`config.mk`:
```
export PLATFORM = ihp-sg13g2
export DESIGN_NAME = uart_tx
export DESIGN_NICKNAME = d
export VERILOG_FILES = /design/src/rtl/uart_tx.sv
export SDC_FILE = /design/constraint.sdc
export NUM_CORES = 1
export LEC_CHECK = 0
export BUFFER_PORTS_ARGS = -buffer_cell sg13g2_buf_4
export CAP_MARGIN = 25
export CORE_UTILIZATION = 57
export DETAILED_ROUTE_END_ITERATION = 8
export HOLD_SLACK_MARGIN = 0.05
export PLACE_DENSITY = 0.82
export SLEW_MARGIN = 5
export SYNTH_ARGS = -nofsm -noshare
export SYNTH_HDL_FRONTEND = slang
export SYNTH_SLANG_ARGS = --single-unit
```
`constraint.sdc`:
```
create_clock -name clk -period 1.74 [get_ports clk]
set_input_delay 0.174 -clock clk [delete_from_list [all_inputs] [get_ports clk]]
set_output_delay 0.174 -clock clk [all_outputs]
set_load 0.05 [all_outputs]
```
`src/rtl/uart_tx.sv`:
```
// uart_tx: word-wide 8N1 serial transmitter.
// Sends WORD_BYTES bytes LSB-first, each as start, 8 data bits (LSB first) and stop.
module uart_tx #(
  parameter int CLKS_PER_BIT = 868,
  parameter int WORD_BYTES   = 4
) (
  input  logic                    clk,
  input  logic                    reset,
  input  logic [8*WORD_BYTES-1:0] tx_word,
  input  logic                    tx_valid,
  output logic                    tx_ready,
  output logic                    tx,
  output logic                    busy,
  output logic                    tx_done,
  output logic [2:0]              tx_byte_idx
);

  localparam int          W         = 8 * WORD_BYTES;
  localparam logic [15:0] BAUD_LAST = 16'(CLKS_PER_BIT - 1);
  localparam logic [2:0]  BYTE_LAST = 3'(WORD_BYTES - 1);

  typedef enum logic [1:0] {
    IDLE,
    START,
    DATA,
    STOP
  } state_t;

  state_t      state;
  state_t      state_nxt;
  logic [15:0] baud_cnt;
  logic [2:0]  bit_cnt;
  logic [2:0]  byte_idx;
  logic [W-1:0] shreg;
  logic        tx_nxt;
  logic        bit_end;
  logic        accept;
  logic        last_bit;
  logic        last_byte;
  logic        word_end;

  assign bit_end   = (baud_cnt == BAUD_LAST);
  assign accept    = (state == IDLE) && tx_valid;
  assign last_bit  = (bit_cnt == 3'd7);
  assign last_byte = (byte_idx == BYTE_LAST);
  assign word_end  = (state == STOP) && bit_end && last_byte;

  always_ff @(posedge clk or posedge reset) begin
    if (reset) begin
      state <= IDLE;
    end else begin
      state <= state_nxt;
    end
  end

  always_comb begin
    state_nxt = state;
    unique case (state)
      IDLE: begin
        if (tx_valid) begin
          state_nxt = START;
        end
      end
      START: begin
        if (bit_end) begin
          state_nxt = DATA;
        end
      end
      DATA: begin
        if (bit_end && last_bit) begin
          state_nxt = STOP;
        end
      end
      STOP: begin
        if (bit_end) begin
          state_nxt = last_byte ? IDLE : START;
        end
      end
      default: state_nxt = IDLE;
    endcase
  end

  // tx is registered, so its next value is chosen from the next state.
  // The register shifts at each data-bit end, so the upcoming bit is
  // shreg[0] on entry from START and shreg[1] on a data-bit boundary.
  always_comb begin
    tx_ready = (state == IDLE);
    busy     = (state != IDLE);
    tx_nxt   = tx;
    unique case (1'b1)
      state_nxt == IDLE,
      state_nxt == STOP: tx_nxt = 1'b1;
      state_nxt == START: tx_nxt = 1'b0;
      state_nxt == DATA: begin
        if (state == START) begin
          tx_nxt = shreg[0];
        end else if (bit_end) begin
          tx_nxt = shreg[1];
        end
      end
      default: tx_nxt = 1'b1;
    endcase
  end

  always_ff @(posedge clk or posedge reset) begin
    if (reset) begin
      baud_cnt <= '0;
      bit_cnt  <= '0;
      byte_idx <= '0;
      shreg    <= '0;
      tx       <= 1'b1;
      tx_done  <= 1'b0;
    end else begin
      tx      <= tx_nxt;
      tx_done <= word_end;
      if (accept) begin
        shreg    <= tx_word;
        baud_cnt <= '0;
        bit_cnt  <= '0;
        byte_idx <= '0;
      end else if (state != IDLE) begin
        baud_cnt <= bit_end ? 16'd0 : baud_cnt + 16'd1;
        if (state == DATA && bit_end) begin
          bit_cnt <= bit_cnt + 3'd1;
          shreg   <= shreg >> 1;
        end
        if (state == STOP && bit_end) begin
          byte_idx <= last_byte ? 3'd0 : byte_idx + 3'd1;
        end
      end
    end
  end

  assign tx_byte_idx = byte_idx;

endmodule

```
`ihp-sg13g2_excerpts/config.mk`:
```
# Excerpt of ihp-sg13g2/config.mk
# The design's config.mk overrides what is set with ?=.
export DONT_USE_CELLS += \
sg13g2_lgcp_1 \
sg13g2_sighold \
sg13g2_slgcp_1 \
sg13g2_dfrbp_2
export MIN_ROUTING_LAYER    ?= Metal2
export MAX_ROUTING_LAYER    ?= Metal5
```
`ihp-sg13g2_excerpts/tech.lef`:
```
# Excerpt of ihp-sg13g2/lef/sg13g2_tech.lef
LAYER Metal2
  TYPE ROUTING ;
  DIRECTION VERTICAL ;
  PITCH 0.48 ;
  WIDTH 0.20 ;
END Metal2
LAYER Metal3
  TYPE ROUTING ;
  DIRECTION HORIZONTAL ;
  PITCH 0.42 ;
  WIDTH 0.20 ;
END Metal3
LAYER Metal4
  TYPE ROUTING ;
  DIRECTION VERTICAL ;
  PITCH 0.48 ;
  WIDTH 0.20 ;
END Metal4
LAYER Metal5
  TYPE ROUTING ;
  DIRECTION HORIZONTAL ;
  PITCH 0.42 ;
  WIDTH 0.20 ;
END Metal5
# Excerpt of ihp-sg13g2/lef/sg13g2_stdcell.lef
SITE CoreSite
  CLASS CORE ;
  SIZE 0.48 BY 3.78 ;
END CoreSite
```
`ihp-sg13g2_excerpts/setRC.tcl`:
```
# Excerpt of ihp-sg13g2/setRC.tcl
# Resistance in kohm and capacitance in pF, per um of wire. Final timing uses extracted values instead.
set_layer_rc -layer Metal2 -resistance 2.53519E-03 -capacitance 1.69121E-04
set_layer_rc -layer Metal3 -resistance 1.54329E-03 -capacitance 1.82832E-04
set_layer_rc -layer Metal4 -resistance 6.31424E-04 -capacitance 1.66454E-04
set_layer_rc -layer Metal5 -resistance 6.84051E-04 -capacitance 8.57431E-05
set_wire_rc -signal -resistance 2.07259E-03 -capacitance 1.73072E-04
set_wire_rc -clock -resistance 2.48603E-03 -capacitance 1.44812E-04
```
`ihp-sg13g2_excerpts/cells.lib`:
```
/* An excerpt, not the whole library; the values are those that the flow read. Cells: for some kinds
   of gate, the type with the most total area after synthesis (run 1). Some cells of the worst setup
   path after layout (run 1) are included. Delay tables are given for some arcs of that path, cut to
   the rows and columns near its slews and loads. Where several tables fit an arc's edges, the
   slowest sets its delay; tables that set no delay on this path are left out. Further tables are
   examples, with their first few index points only. Everything else is left out. */
/* ihp-sg13g2/lib/sg13g2_stdcell_typ_1p20V_25C.lib */
library (sg13g2_stdcell_typ_1p20V_25C) {
  delay_model : table_lookup;
  capacitive_load_unit (1,pf);
  leakage_power_unit : "1pW";
  time_unit : "1ns";
  voltage_unit : "1V";
  input_threshold_pct_fall : 50;
  input_threshold_pct_rise : 50;
  nom_temperature : 25;
  nom_voltage : 1.2;
  output_threshold_pct_fall : 50;
  output_threshold_pct_rise : 50;
  slew_lower_threshold_pct_fall : 20;
  slew_lower_threshold_pct_rise : 20;
  slew_upper_threshold_pct_fall : 80;
  slew_upper_threshold_pct_rise : 80;
  operating_conditions (sg13g2_stdcell_typ_1p20V_25C) {
    process : 1;
    temperature : 25;
    voltage : 1.2;
  }
  power_lut_template (POWER_7x7ds1) {
    variable_1 : input_transition_time;
    variable_2 : total_output_net_capacitance;
  }
  lu_table_template (TIMING_DELAY_7x7ds1) {
    variable_1 : input_net_transition;
    variable_2 : total_output_net_capacitance;
  }
  power_lut_template (passive_POWER_7x1ds1) {
    variable_1 : input_transition_time;
  }
  cell (sg13g2_a22oi_1) {
    area : 10.8486;
    pin (Y) {
      direction : "output";
      function : "!((A1*A2)+(B1*B2))";
      timing () {
        related_pin : "A2";
        timing_sense : negative_unate;
        timing_type : combinational;
        when : "(A1 * B1)";
        cell_fall (TIMING_DELAY_7x7ds1) {
          index_1 ("0.0966, 0.174");
          index_2 ("0.001, 0.0234");
          values ( \
            "0.0785711, 0.180684", \
            "0.0991092, 0.213344" \
          );
        }
      }
    }
    pin (A1) {
      direction : "input";
      capacitance : 0.00310361;
    }
    pin (A2) {
      direction : "input";
      capacitance : 0.00309569;
    }
    pin (B1) {
      direction : "input";
      capacitance : 0.00303787;
    }
    pin (B2) {
      direction : "input";
      capacitance : 0.00301539;
    }
  }
  cell (sg13g2_buf_1) {
    area : 7.2576;
    pin (X) {
      direction : "output";
      function : "A";
      timing () {
        related_pin : "A";
        timing_sense : positive_unate;
        timing_type : combinational;
        cell_rise (TIMING_DELAY_7x7ds1) {
          index_1 ("0.0186, 0.0966, 0.174");
          index_2 ("0.0234, 0.039, 0.0648");
          values ( \
            "0.115315, 0.158891, 0.230819", \
            "0.149228, 0.192875, 0.26469", \
            "0.170779, 0.214343, 0.286279" \
          );
        }
      }
    }
    pin (A) {
      direction : "input";
      capacitance : 0.00226339;
    }
  }
  cell (sg13g2_dfrbpq_1) {
    area : 48.9888;
    cell_leakage_power : 510.516;
    pin (Q) {
      direction : "output";
      function : "IQ";
      timing () {
        related_pin : "CLK";
        timing_sense : non_unate;
        timing_type : rising_edge;
        cell_fall (TIMING_DELAY_7x7ds1) {
          index_1 ("0.0186, 0.0966, 0.174");
          index_2 ("0.001, 0.0234");
          values ( \
            "0.154285, 0.209118", \
            "0.191894, 0.246853", \
            "0.217177, 0.272107" \
          );
        }
      }
    }
    pin (CLK) {
      direction : "input";
      capacitance : 0.00276968;
      internal_power () {
        rise_power (passive_POWER_7x1ds1) {
          index_1 ("0.0186, 0.0966");
          values ( \
            "0.0110468, 0.0106605" \
          );
        }
      }
    }
    pin (D) {
      direction : "input";
      capacitance : 0.00141962;
    }
    pin (RESET_B) {
      direction : "input";
      capacitance : 0.00508666;
    }
    ff (IQ,IQN) {
      clear : "RESET_B'";
      clocked_on : "CLK";
      next_state : "D";
    }
  }
  cell (sg13g2_mux2_1) {
    area : 18.144;
    cell_leakage_power : 246.339;
    pin (X) {
      direction : "output";
      function : "(!S*A0)+(S*A1)";
    }
    pin (A0) {
      direction : "input";
      capacitance : 0.00278055;
    }
    pin (A1) {
      direction : "input";
      capacitance : 0.00288461;
    }
    pin (S) {
      direction : "input";
      capacitance : 0.00505031;
    }
  }
  cell (sg13g2_nor3_2) {
    area : 16.3296;
    pin (Y) {
      direction : "output";
      function : "!(A+B+C)";
      timing () {
        related_pin : "C";
        timing_sense : negative_unate;
        timing_type : combinational;
        cell_rise (TIMING_DELAY_7x7ds1) {
          index_1 ("0.0186, 0.0966, 0.174");
          index_2 ("0.001, 0.0468");
          values ( \
            "0.0462979, 0.253526", \
            "0.0695274, 0.282839", \
            "0.0837911, 0.313448" \
          );
        }
      }
    }
    pin (A) {
      direction : "input";
      capacitance : 0.00575969;
    }
    pin (B) {
      direction : "input";
      capacitance : 0.0057518;
    }
    pin (C) {
      direction : "input";
      capacitance : 0.00557185;
    }
  }
  cell (sg13g2_o21ai_1) {
    area : 9.072;
    cell_leakage_power : 126.64;
    pin (Y) {
      direction : "output";
      function : "!((A1+A2)*B1)";
      timing () {
        related_pin : "B1";
        timing_sense : negative_unate;
        timing_type : combinational;
        when : "(!A1 * A2)";
        cell_rise (TIMING_DELAY_7x7ds1) {
          index_1 ("0.0186, 0.0966");
          index_2 ("0.001, 0.0234, 0.039");
          values ( \
            "0.0262113, 0.103863, 0.156151", \
            "0.049992, 0.147256, 0.200681" \
          );
        }
      }
      internal_power () {
        related_pin : "B1";
        rise_power (POWER_7x7ds1) {
          index_1 ("0.0186, 0.0966, 0.174");
          index_2 ("0.001, 0.0234");
          values ( \
            "0.00172614, 0.00224959", \
            "0.00156982, 0.00200902", \
            "0.00172095, 0.00186158" \
          );
        }
      }
    }
    pin (A1) {
      direction : "input";
      capacitance : 0.00337155;
    }
    pin (A2) {
      direction : "input";
      capacitance : 0.0033406;
    }
    pin (B1) {
      direction : "input";
      capacitance : 0.00320963;
    }
  }
  cell (sg13g2_or4_1) {
    area : 14.5152;
    pin (X) {
      direction : "output";
      function : "(A+B+C+D)";
      timing () {
        related_pin : "A";
        timing_sense : positive_unate;
        timing_type : combinational;
        cell_fall (TIMING_DELAY_7x7ds1) {
          index_1 ("0.0186, 0.0966");
          index_2 ("0.001, 0.0234");
          values ( \
            "0.186325, 0.273292", \
            "0.21251, 0.299456" \
          );
        }
      }
    }
    pin (A) {
      direction : "input";
      capacitance : 0.00258785;
    }
    pin (B) {
      direction : "input";
      capacitance : 0.00249715;
    }
    pin (C) {
      direction : "input";
      capacitance : 0.00246439;
    }
    pin (D) {
      direction : "input";
      capacitance : 0.00238229;
    }
  }
}
```
# [Word level (Yosys, flattened, before mapping)]
# Index checks and enable logic that the tools add are counted.
# Widths: inputs -> output; s select.
[word_totals] regBits=58 out_inout_bits=7
[classes] n_addsub=3 n_eq_ne=9 mux=22 reduce_logical=12
[op_table] cell="$mux 32" n=3
[op_table] cell="$mux 16" n=3
[op_table] cell="$mux 3" n=7
[op_table] cell="$add 16x1->16 const B" n=1
[op_table] cell="$eq 16x10->1 const B" n=1
[op_table] cell="$mux 2" n=4
[op_table] cell="$pmux 2 s4" n=1
[op_table] cell="$reduce_bool 2->1" n=4
[op_table] cell="$add 3x1->3 const B" n=2
[op_table] cell="$eq 2x2->1 const B" n=3
[op_table] cell="$logic_and 1x1->1" n=5
[op_table] cell="$eq 2x1->1 const B" n=2
[op_table] cell="$reduce_and 2->1" n=2
[op_table] cell="$eq 3x2->1 const B" n=1
[op_table] cell="$eq 3x3->1 const B" n=1
[op_table] cell="$mux 1" n=3
[op_table] cell="$ne 3x2->1 const B" n=1
[op_table] cell="$logic_not 2->1" n=1
[op_table] cell="$pmux 1 s2" n=1

# [Longest topological paths before layout]
# Gate-level depths: netlist (run 1).
[depth] depth_word=6 ltp_mapped=8

# [Least setup slack after synthesis (run 1)]
# No wires, ideal clock.
[synth_path] path_type="flip-flop to flip-flop" start="reg baud_cnt[11]" end="reg shreg[23]" setup_time_ns=0.122 arrival_ns=1.316 t_required_ns=1.618 path_slack_ns=0.303 stages_incl_launch_ff=8 period_less_slack_ns=1.437 cell_sequence="dfrbpq_1 -> or4_1 -> or4_1 -> buf_4 -> nor3_2 -> buf_8 -> mux2_1 -> mux2_1"
[synth_between] elab_chain_cells=4
[synth_lines] element="start: declaration" line="31" source="logic [15:0] baud_cnt;"
[synth_lines] element="start signal: assignment" line="122" source="baud_cnt <= bit_end ? 16'd0 : baud_cnt + 16'd1;"
[synth_lines] element="$eq 16x10->1" line="42" source="assign bit_end = (baud_cnt == BAUD_LAST);"
[synth_lines] element="$logic_and 1x1->1" line="123" source="if (state == DATA && bit_end) begin"
[synth_lines] element="$reduce_bool 2->1 (no source line)"
[synth_lines] element="$reduce_and 2->1 (no source line)"
[synth_lines] element="end signal: assignment" line="117" source="shreg <= tx_word;"
[synth_lines] element="end signal: assignment" line="125" source="shreg <= shreg >> 1;"
[synth_lines] element="end: declaration" line="34" source="logic [W-1:0] shreg;"
# Every way passes these cells.
# A chain may end at the register's enable or synchronous reset.

# [Worst setup path after layout (run 1)]
[layout_path] start="reg baud_cnt[14]" end="reg shreg[15]"
# The elaborated chain is that of the path after synthesis.

# [Use of the excerpt's cells after synthesis (run 1)]
[synth_cells_by_type] cell_type="dfrbpq_1" n=58 total_area_um2=2841.4
[synth_cells_by_type] cell_type="o21ai_1" n=39 total_area_um2=353.8
[synth_cells_by_type] cell_type="mux2_1" n=15 total_area_um2=272.2
[synth_cells_by_type] cell_type="a22oi_1" n=23 total_area_um2=249.5
[synth_cells_by_type] cell_type="buf_1" n=9 total_area_um2=65.3
[synth_cells_by_type] cell_type="or4_1" n=2 total_area_um2=29.0
[synth_cells_by_type] cell_type="nor3_2" n=1 total_area_um2=16.3
[synth_cells_by_type] cell_type="other types (23)" n=145 total_area_um2=1406.2
[synth_cells_by_type] cell_type="total" n=292 total_area_um2=5233.7

# [Cell delays on the worst setup path of the routed design (run 1)]
# Extracted parasitics: loads include the wires, and delays are computed at the effective capacitance, not at the whole load.
[layout_path_start] path_type="flip-flop to flip-flop" launch_clk_at_ns=0.3277
[layout_path_arcs] cell_type="dfrbpq_1" pins="CLK -> Q" edges="rise -> fall" input_wire_delay_ns=0.0000 in_slew_ns=0.0302 fanout=5 load_cap_pF=0.0186 cell_delay_ns=0.2027 t_out_ns=0.5304
[layout_path_arcs] cell_type="or4_1" pins="A -> X" edges="fall -> fall" input_wire_delay_ns=0.0002 in_slew_ns=0.0647 fanout=1 load_cap_pF=0.0040 cell_delay_ns=0.2134 t_out_ns=0.7440
[layout_path_arcs] cell_type="or4_1" pins="C -> X" edges="fall -> fall" input_wire_delay_ns=0.0000 in_slew_ns=0.0444 fanout=6 load_cap_pF=0.0264 cell_delay_ns=0.2695 t_out_ns=1.0135
[layout_path_arcs] cell_type="nor3_2" pins="C -> Y" edges="fall -> rise" input_wire_delay_ns=0.0001 in_slew_ns=0.1128 fanout=5 load_cap_pF=0.0181 cell_delay_ns=0.1532 t_out_ns=1.1668
[layout_path_arcs] cell_type="buf_1" pins="A -> X" edges="rise -> rise" input_wire_delay_ns=0.0002 in_slew_ns=0.1522 fanout=8 load_cap_pF=0.0364 cell_delay_ns=0.2008 t_out_ns=1.3678
[layout_path_arcs] cell_type="buf_1" pins="A -> X" edges="rise -> rise" input_wire_delay_ns=0.0004 in_slew_ns=0.1540 fanout=6 load_cap_pF=0.0296 cell_delay_ns=0.1820 t_out_ns=1.5502
[layout_path_arcs] cell_type="a22oi_1" pins="A2 -> Y" edges="rise -> fall" input_wire_delay_ns=0.0006 in_slew_ns=0.1268 fanout=1 load_cap_pF=0.0105 cell_delay_ns=0.1316 t_out_ns=1.6825
[layout_path_arcs] cell_type="o21ai_1" pins="B1 -> Y" edges="fall -> rise" input_wire_delay_ns=0.0002 in_slew_ns=0.0918 fanout=1 load_cap_pF=0.0043 cell_delay_ns=0.0627 t_out_ns=1.7454
[layout_path_end] arrival_ns=1.7454 t_required_ns=1.9330 path_slack_ns=0.1876

==> results.toml, run 1 <==
[yosys]
yosysSeqAreaShare_pct = 54.3
avgSynthCellArea_um2 = 17.9
yosysUniqueCellTypes = 30
syn_nets = 327
syn_area_um2 = 5230
ys_warn_count = 1
synthCells = 292
ys_ff_latch = 58

[route]
drt_iter0_drc = 158
route.metal4.wl_um = 555
metal3WireLength_um = 3800
drc = 0
routed-via-count = 2455
ant_nets = 0
wl_per_cell_um = 24.2
firstDrtPassIters = 4
metal2Wirelength_um = 5100
vias_per_cell = 6.28
drt_wl_total_um = 9460

[floorplan]
taps = 0
io-pin-count = 42
core_um2 = 8670
rows = 24
die_h_um = 131
initial_utilization_pct = 60.4
die_area_um2 = 17100
die_w_um = 131

[place]
dp_hpwl_um = 6660
dp.cells = 344
io_buffers = 41
pre_cts_ws_ps = 188
gp_congestion = 0.480

[final_layout]
post-route-util_pct = 76.6
nNetsFinal = 422
drive_gt1_share_pct = 17.4
layout.cells.non_filler = 391
fillers = 331
antennaDiodeCount = 0
areaGrowthSynthToFinish_pct = 26.8
register_area_um2 = 2840
multi_input_area_um2 = 2000

[timing]
drv_fanout = 1
setup_viol = 0
fmax_mhz = 644
drv_slew = 0
tns_ps = 0
fin_hold_ws_ps = 59.2
worst_slack_ps = 188
finalHoldViolCount = 0
finalCritPeriodShare_pct = 89.2
rsz0062_at_grt = "no"
skew_ps = 4.08
tightest_slew_ps = 399
slew_headroom_pct = 84.1
timing.final.crit_period_ps = 1550

[clock_network]
clkTransAtPathRegs_ps = 30
cts_made_buffers = 17
clockBufferDepth = 2
cts_tree = "done"
postCtsResizedCells = 0
htreeDepth = 4
clk_latency_ps = 330
clock-sinks = 58
cts_hold_buf = 22
postCtsSetupBuffers = 0
root_buffer = "buf_4"

[status]
violations = "max-fanout violations"
outcome = "complete, but fails checks"

[worst_setup_path]
worstSetupEndpointType = "flop"
crit_type = "reg2reg"
critPathLaunchType = "flop"
crit_required_ps = 1930
crit_path_max_fanout = 8
cp.arrival_ps = 1750

[power_and_ir_drop]
power_frac_comb_pct = 3.5
p_switching_mw = 0.407
seqPwrFrac_pct = 58.5
clockPowerShare_pct = 38.0
p_leak_nw = 191
internal_power_mw = 2.43
ir_drop_v = 0.00822
switching_share_pct = 14.3
power_density_nw_per_um2 = 427

[global_route]
grt_max_degree = 17
first_global_vias = 2410
grt_util_all_layers_pct = 7.81
grt_overflow = 0
grt_pass1_wl_um = 15000
antenna_found_initial = 0

[flow_run]
maxCapViolCount = 0

[hold_path]
hold_path_class = "in2reg"
## path summary, 6_finish.rpt
| kind | start | endpoint | slack, ps | cells after the start |
|---|---|---|---|---|
| worst max register to register | baud_cnt[14]$_DFFE_PP0P_ | shreg[15]$_DFFE_PP0P_ | 190 | 7 |
| worst max-delay path | baud_cnt[14]$_DFFE_PP0P_ | shreg[15]$_DFFE_PP0P_ | 190 | 7 |
| max in group asynchronous | reset | baud_cnt[11]$_DFFE_PP0P_ | 1070 | 4 |
| worst min-delay path | tx_word[6] | shreg[6]$_DFFE_PP0P_ | 60 | 3 |
| min in group asynchronous | reset | shreg[17]$_DFFE_PP0P_ | 170 | 2 |
| worst min register to register | shreg[8]$_DFFE_PP0P_ | shreg[8]$_DFFE_PP0P_ | 300 | 2 |
## per-layer routing
| metal | share of wire, % | vias to the layer above | track usage, % |
|---|---|---|---|
| Metal5 | 0 | - | 0 |
| Metal4 | 5.9 | 0 | 0 |
| Metal3 | 40 | 103 | 11.2 |
| Metal2 | 54 | 1093 | 21.4 |
| Metal1 | - | 1259 | - |
## logic make-up (layout without fill, tap and decap cells)
logic type / after synthesis / in the layout / share of synthesized area, %
AND/OR/NAND/NOR: 87 / 87 / 15.5
AO/OA/AOI/OAI: 67 / 67 / 12.8
flip-flops: 58 / 58 / 54.3
buffers and inverters: 50 / 149 / 7.42
multiplexers: 21 / 21 / 7.49
XOR/XNOR: 9 / 9 / 2.50
## worst max-delay path, cell delays in order (launching register included)
cell      delay (ps)
dfrbpq_1         200
or4_1            210
or4_1            270
nor3_2           150
buf_1            200
buf_1            180
a22oi_1          130
o21ai_1           60
## flip-flops by register name (all words and copies together) (netlist names)
signal and cells:
shreg 32, state 2, baud_cnt 16, tx 1, tx_done 1, tx_byte_idx 3
bit_cnt 3
## area by class of cell
class	instances	area share (%)
Clock inverter	6	0.492
Sequential cell	58	42.8
Clock buffer	17	5.90
Multi-Input combinational cell	184	30.2
Timing Repair Buffer	91	17.7
Inverter	35	2.87
## cell usage after synthesis
master / number / area share [%]
nor4_1: 7 / 1.5
nand2b_1: 5 / 0.87
mux2_1: 15 / 5.2
xor2_1: 5 / 1.4
nor3_2: 1 / 0.31
o21ai_1: 39 / 6.8
a21o_1: 4 / 0.97
nand3b_1: 2 / 0.49
buf_1: 9 / 1.2
or3_1: 1 / 0.24
nand2_1: 17 / 2.4
nand2b_2: 1 / 0.28
or4_1: 2 / 0.55
a221oi_1: 1 / 0.28
and2_1: 7 / 1.2
nand4_1: 4 / 0.83
and4_1: 4 / 1.1
inv_1: 35 / 3.6
nand2_2: 1 / 0.21
dfrbpq_1: 58 / 54
nor3_1: 7 / 1.2
nor2b_1: 1 / 0.17
or2_1: 1 / 0.17
a22oi_1: 23 / 4.8
buf_8: 5 / 2.3
buf_4: 1 / 0.28
nor2_1: 13 / 1.8
nand3_1: 13 / 2.3
mux2_2: 6 / 2.3
xnor2_1: 4 / 1.1
## layout by cell type (no fill, tap or decap), drive strengths merged
cell         count
buf             84
dfrbpq          58
inv             41
o21ai           39
dlygate4sd3     24
a22oi           23
mux2            21
nand2           18
nand3           13
nor2            13
nor3             8
nor4             7
and2             7
nand2b           6
xor2             5
and4             4
nand4            4
xnor2            4
a21o             4
or4              2
nand3b           2
or2              1
nor2b            1
or3              1
a221oi           1
## through the flow
stage | instance area (µm²) | total power [mW]
5_1_grt | 6640 | 2.92
3_5_place_dp | 5820 | 1.74
6_report | 6640 | 2.84
3_3_place_gp | 5820 | 1.74
2_1_floorplan | 5230 | 1.69
4_1_cts | 6610 | 2.84
## power by group through the flow
| stage | Combinational, mW | Sequential, mW | Clock [mW] |
|---|---|---|---|
| 6_report | 0.100 | 1.66 | 1.08 |
| 2_1_floorplan | 0.0137 | 1.68 | 0 |
| 5_1_grt | 0.106 | 1.66 | 1.15 |
| 3_5_place_dp | 0.0653 | 1.67 | 0 |
| 4_1_cts | 0.0965 | 1.66 | 1.09 |
| 3_3_place_gp | 0.0646 | 1.67 | 0 |
Note: power is estimated with default switching activity, not from simulation.
==> run 2: changes to the inputs <==
--- a/config.mk
+++ b/config.mk
@@ -7,10 +7,10 @@
 export LEC_CHECK = 0
 export BUFFER_PORTS_ARGS = -buffer_cell sg13g2_buf_4
 export CAP_MARGIN = 25
-export CORE_UTILIZATION = 57
+export CORE_UTILIZATION = 61
 export DETAILED_ROUTE_END_ITERATION = 8
 export HOLD_SLACK_MARGIN = 0.05
-export PLACE_DENSITY = 0.82
+export PLACE_DENSITY = 0.87
 export SLEW_MARGIN = 5
 export SYNTH_ARGS = -nofsm -noshare
 export SYNTH_HDL_FRONTEND = slang
==> constraint.sdc (replaced) <==
create_clock -name clk -period 1.8 [get_ports clk]
set_input_delay 0.09 -clock clk [delete_from_list [all_inputs] [get_ports clk]]
set_output_delay 0.09 -clock clk [all_outputs]
set_load 0.05 [all_outputs]
==> results.toml, run 2 (same netlist as run 1, synthesis figures left out) <==
[timing]
drv_fanout = 1
drv_slew = 0
finalHoldViolCount = 0
skew_ps = 5.63
fmax_mhz = 614
tightest_slew_ps = 354
timing.final.crit_period_ps = 1630
worst_slack_ps = 170
slew_headroom_pct = 85.9
tns_ps = 0
finalCritPeriodShare_pct = 90.5
rsz0062_at_grt = "no"
setup_viol = 0
fin_hold_ws_ps = 59.1

[power_and_ir_drop]
ir_drop_v = 0.00308
power.total_mw = 2.78
power_density_nw_per_um2 = 409
p_leak_nw = 162

[floorplan]
taps = 0
rows = 24
die_area_um2 = 16300
io-pin-count = 42
initial_utilization_pct = 62.6
core_um2 = 8360
die_h_um = 128
die_w_um = 128

[place]
pre_cts_ws_ps = 223
dp_hpwl_um = 6690
dp.cells = 344
place_area_um2 = 5820
gp_congestion = 0.468
io_buffers = 41

[worst_setup_path]
crit_required_ps = 1970
worstSetupEndpointType = "flop"
crit_path_max_fanout = 8
crit_type = "reg2reg"
critPathLaunchType = "flop"
r2r-start = "baud_cnt[14]$_DFFE_PP0P_"
crit_start = "baud_cnt[14]$_DFFE_PP0P_"
reg2reg_depth = 7
rrSetupSlack_ps = 170
endpoint = "shreg[16]$_DFFE_PP0P_"
r2r_end = "shreg[16]$_DFFE_PP0P_"
cp.arrival_ps = 1800

[route]
wl_per_cell_um = 26.4
drt_wl_total_um = 10600
route.metal4.wl_um = 591
vias_per_cell = 6.40
firstDrtPassIters = 4
metal3WireLength_um = 3930
ant_nets = 0
routed-via-count = 2559
metal2Wirelength_um = 6030
drc = 0
drt_iter0_drc = 213

[final_layout]
antennaDiodeCount = 0
nNetsFinal = 431
final_area_um2 = 6790
largest_reg_flops = 32
fillers = 299
final_common_cell = "dfrbpq_1"
areaGrowthSynthToFinish_pct = 29.7
layout_common_cells = "dfrbpq_1, buf_4, inv_1, o21ai_1, dlygate4sd3_1"
post-route-util_pct = 81.2
layout.cells.non_filler = 400
drive_gt1_share_pct = 17.3
largest-register = "shreg"
top_regs = "shreg x32, baud_cnt x16"

[status]
violations = "max-fanout violations"
outcome = "complete, but fails checks"

[clock_network]
clock-sinks = 58
root_buffer = "buf_4"
htreeDepth = 4
postCtsSetupBuffers = 0
clockBufferDepth = 2
cts_tree = "done"
clkTransAtPathRegs_ps = 30
clk_latency_ps = 330
cts_made_buffers = 17

[global_route]
grt_max_degree = 17
first_global_vias = 2588
grt_util_all_layers_pct = 9.74
grt_pass1_wl_um = 17200
antenna_found_initial = 0
grt_overflow = 0

[flow_run]
maxCapViolCount = 0

[hold_path]
hold_path_class = "in2async"
-- run 2: changes by cell type in the layout (fill, tap and decap cells not counted) --
cell           previous run  this run
dlygate4sd3_1            24        33
buf_1                    25        24
buf_2                     1         2
-- run 2: layer usage --
metal / share of wire [%] / up-vias / track usage, %
Metal5: 0 / - / 0
Metal1: - / 1276 / -
Metal2: 57 / 1174 / 27.7
Metal3: 37 / 109 / 12.8
Metal4: 5.6 / 0 / 0.471
-- run 2: area by class of cell --
| type | instances | area (µm²) | share of cell area (%) |
|---|---|---|---|
| flip-flops and latches | 58 | 2840 | 41.9 |
| multi-input cells | 184 | 2000 | 29.5 |
| repair buffers | 100 | 1330 | 19.5 |
| clock buffers | 17 | 392 | 5.77 |
| inverters | 35 | 191 | 2.81 |
| clock inverters | 6 | 32.7 | 0.481 |
-- run 2: critical path: stages, from the launching register on --
cell and delay, ps:
dfrbpq_1 210, or4_1 210, or4_1 280, nor3_2 160, buf_1 180, buf_1 210, a22oi_1 130, o21ai_1 90
-- run 2: what timing repair did --
action / CTS / global route
resized for setup: 0 / 0
hold endpoints to repair: 34 / 0
hold buffers: 33 / 0
-- run 2: where the power goes --
part | switching [mW] | internal, mW | total (mW)
Combinational | 0.0350 | 0.0771 | 0.112
Sequential | 0 | 1.60 | 1.60
Clock | 0.382 | 0.678 | 1.06
Total | 0.417 | 2.36 | 2.78
-- run 2: worst min path at each step --
stage | startpoint | end | slack (ps) | depth (start not counted)
6_report | reset | shreg[20]$_DFFE_PP0P_ | 60 | 2
5_1_grt | reset | shreg[20]$_DFFE_PP0P_ | 50 | 2
2_1_floorplan | tx_word[31] | shreg[31]$_DFFE_PP0P_ | 190 | 2
3_3_place_gp | tx_word[31] | shreg[31]$_DFFE_PP0P_ | 260 | 3
3_5_place_dp | tx_word[31] | shreg[31]$_DFFE_PP0P_ | 270 | 3
4_1_cts | reset | shreg[20]$_DFFE_PP0P_ | 60 | 2
==> run 3: changes to the inputs <==
--- a/config.mk
+++ b/config.mk
@@ -7,10 +7,10 @@
 export LEC_CHECK = 0
 export BUFFER_PORTS_ARGS = -buffer_cell sg13g2_buf_4
 export CAP_MARGIN = 25
-export CORE_UTILIZATION = 61
+export CORE_UTILIZATION = 60
 export DETAILED_ROUTE_END_ITERATION = 8
 export HOLD_SLACK_MARGIN = 0.05
-export PLACE_DENSITY = 0.87
+export PLACE_DENSITY = 0.86
 export SLEW_MARGIN = 5
 export SYNTH_ARGS = -nofsm -noshare
 export SYNTH_HDL_FRONTEND = slang
==> results.toml, run 3 (same netlist as run 1, synthesis figures left out) <==
[status]
outcome = "complete, but fails checks"
violations = "max-fanout violations"

[floorplan]
die_area_um2 = 16500
io-pin-count = 42
die_h_um = 128
die_w_um = 128
taps = 0
rows = 24
initial_utilization_pct = 62.0
core_um2 = 8450

[final_layout]
nNetsFinal = 429
layout.cells.non_filler = 398
final_common_cell = "dfrbpq_1"
antennaDiodeCount = 0
drive_gt1_share_pct = 17.1
post-route-util_pct = 80.3
areaGrowthSynthToFinish_pct = 29.5
largest-register = "shreg"
layout_common_cells = "dfrbpq_1, buf_4, inv_1, o21ai_1, dlygate4sd3_1"
largest_reg_flops = 32
final_area_um2 = 6780
top_regs = "shreg x32, baud_cnt x16"

[timing]
setup_viol = 0
fmax_mhz = 632
drv_slew = 0
fin_hold_ws_ps = 308
rsz0062_at_grt = "no"
worst_slack_ps = 216
timing.final.crit_period_ps = 1580
finalHoldViolCount = 0
finalCritPeriodShare_pct = 88.0
skew_ps = 4.27
slew_headroom_pct = 83.2
tightest_slew_ps = 422
tns_ps = 0
drv_fanout = 1

[route]
routed-via-count = 2539
drt_iter0_drc = 177
firstDrtPassIters = 4
metal3WireLength_um = 3950
ant_nets = 0
wl_per_cell_um = 26.6
vias_per_cell = 6.38
drc = 0
drt_wl_total_um = 10600
route.metal4.wl_um = 661
metal2Wirelength_um = 5990

[global_route]
grt_overflow = 0
antenna_found_initial = 0
grt_pass1_wl_um = 16900
grt_util_all_layers_pct = 9.30
first_global_vias = 2598
grt_max_degree = 17

[worst_setup_path]
slowest_delay_ps = 290
worst_path_dominant_cell_family = "simple AND/OR/NAND/NOR gates"
path_cells = "or4_1, or4_1, nor3_2, buf_1, buf_1, a22oi_1, o21ai_1"
critPathSlowestCell = "or4_1"
crit_type = "reg2reg"
crit_path_max_fanout = 8
worstSetupEndpointType = "flop"
path_buf_inv = 2
cp.arrival_ps = 1780
crit_required_ps = 1990
critPathLaunchType = "flop"

[power_and_ir_drop]
power_frac_comb_pct = 4.0
p_switching_mw = 0.419
seqPwrFrac_pct = 57.7
internal_power_mw = 2.36
power_density_nw_per_um2 = 410
clockPowerShare_pct = 38.3
ir_drop_v = 0.00403
power.total_mw = 2.78
p_leak_nw = 172
switching_share_pct = 15.1

[clock_network]
postCtsSetupBuffers = 0
clockBufferDepth = 2
clkTransAtPathRegs_ps = 30
clock-sinks = 58
htreeDepth = 4
clk_latency_ps = 330
root_buffer = "buf_4"
cts_made_buffers = 17
cts_tree = "done"

[place]
io_buffers = 41
dp.cells = 341
pre_cts_ws_ps = 244
gp_congestion = 0.468
dp_hpwl_um = 6830
place_area_um2 = 5800

[flow_run]
maxCapViolCount = 0

[hold_path]
hold_path_class = "reg2reg"
[run 3: cell types whose count changed in the layout (fill, tap and decap cells not counted), sizes merged]
cell,previous run,this run
dlygate4sd3,33,34
buf,84,81
[run 3: power groups by stage]
| stage | logic, mW | clock network (mW) | registers (mW) |
|---|---|---|---|
| 2_1_floorplan | 0.0132 | 0 | 1.62 |
| 3_3_place_gp | 0.0620 | 0 | 1.62 |
| 3_5_place_dp | 0.0628 | 0 | 1.62 |
| 4_1_cts | 0.110 | 1.06 | 1.60 |
| 5_1_grt | 0.117 | 1.14 | 1.60 |
| 6_report | 0.112 | 1.06 | 1.60 |
[run 3: worst paths after layout]
| path | start | endpoint | slack, ps | cells past startpoint |
|---|---|---|---|---|
| max | baud_cnt[14]$_DFFE_PP0P_ | shreg[5]$_DFFE_PP0P_ | 220 | 7 |
| min | shreg[4]$_DFFE_PP0P_ | shreg[4]$_DFFE_PP0P_ | 310 | 2 |
| max reg2reg | baud_cnt[14]$_DFFE_PP0P_ | shreg[5]$_DFFE_PP0P_ | 220 | 7 |
| min reg2reg | shreg[4]$_DFFE_PP0P_ | shreg[4]$_DFFE_PP0P_ | 310 | 2 |
| max in group asynchronous | reset | state[1]$_DFF_PP0_ | 820 | 5 |
| min in group asynchronous | reset | shreg[17]$_DFFE_PP0P_ | 430 | 3 |
[run 3: final cells by class]
| class | count | area, µm² |
|---|---|---|
| fill | 297 | 1670 |
| sequential | 58 | 2840 |
| multi-input combinational | 184 | 2000 |
| clock buffer | 17 | 392 |
| timing repair buffer | 98 | 1320 |
| clock inverter | 6 | 32.7 |
| inverter | 35 | 191 |
[run 3: repair_timing]
action	in CTS	in global routing
hold buffers	34	0
hold endpoints to repair	36	0
resized for setup	0	0
[run 3: tightest hold or removal path, stage by stage, from the launching register on]
cell	delay, ps
dfrbpq_1	180
inv_1	40
o21ai_1	60
[run 3: metal layers]
layer | global-route usage, % | share of wire, %
Metal5 | 0 | 0
Metal3 | 11.9 | 37
Metal4 | 0.750 | 6.2
Metal2 | 26.5 | 57
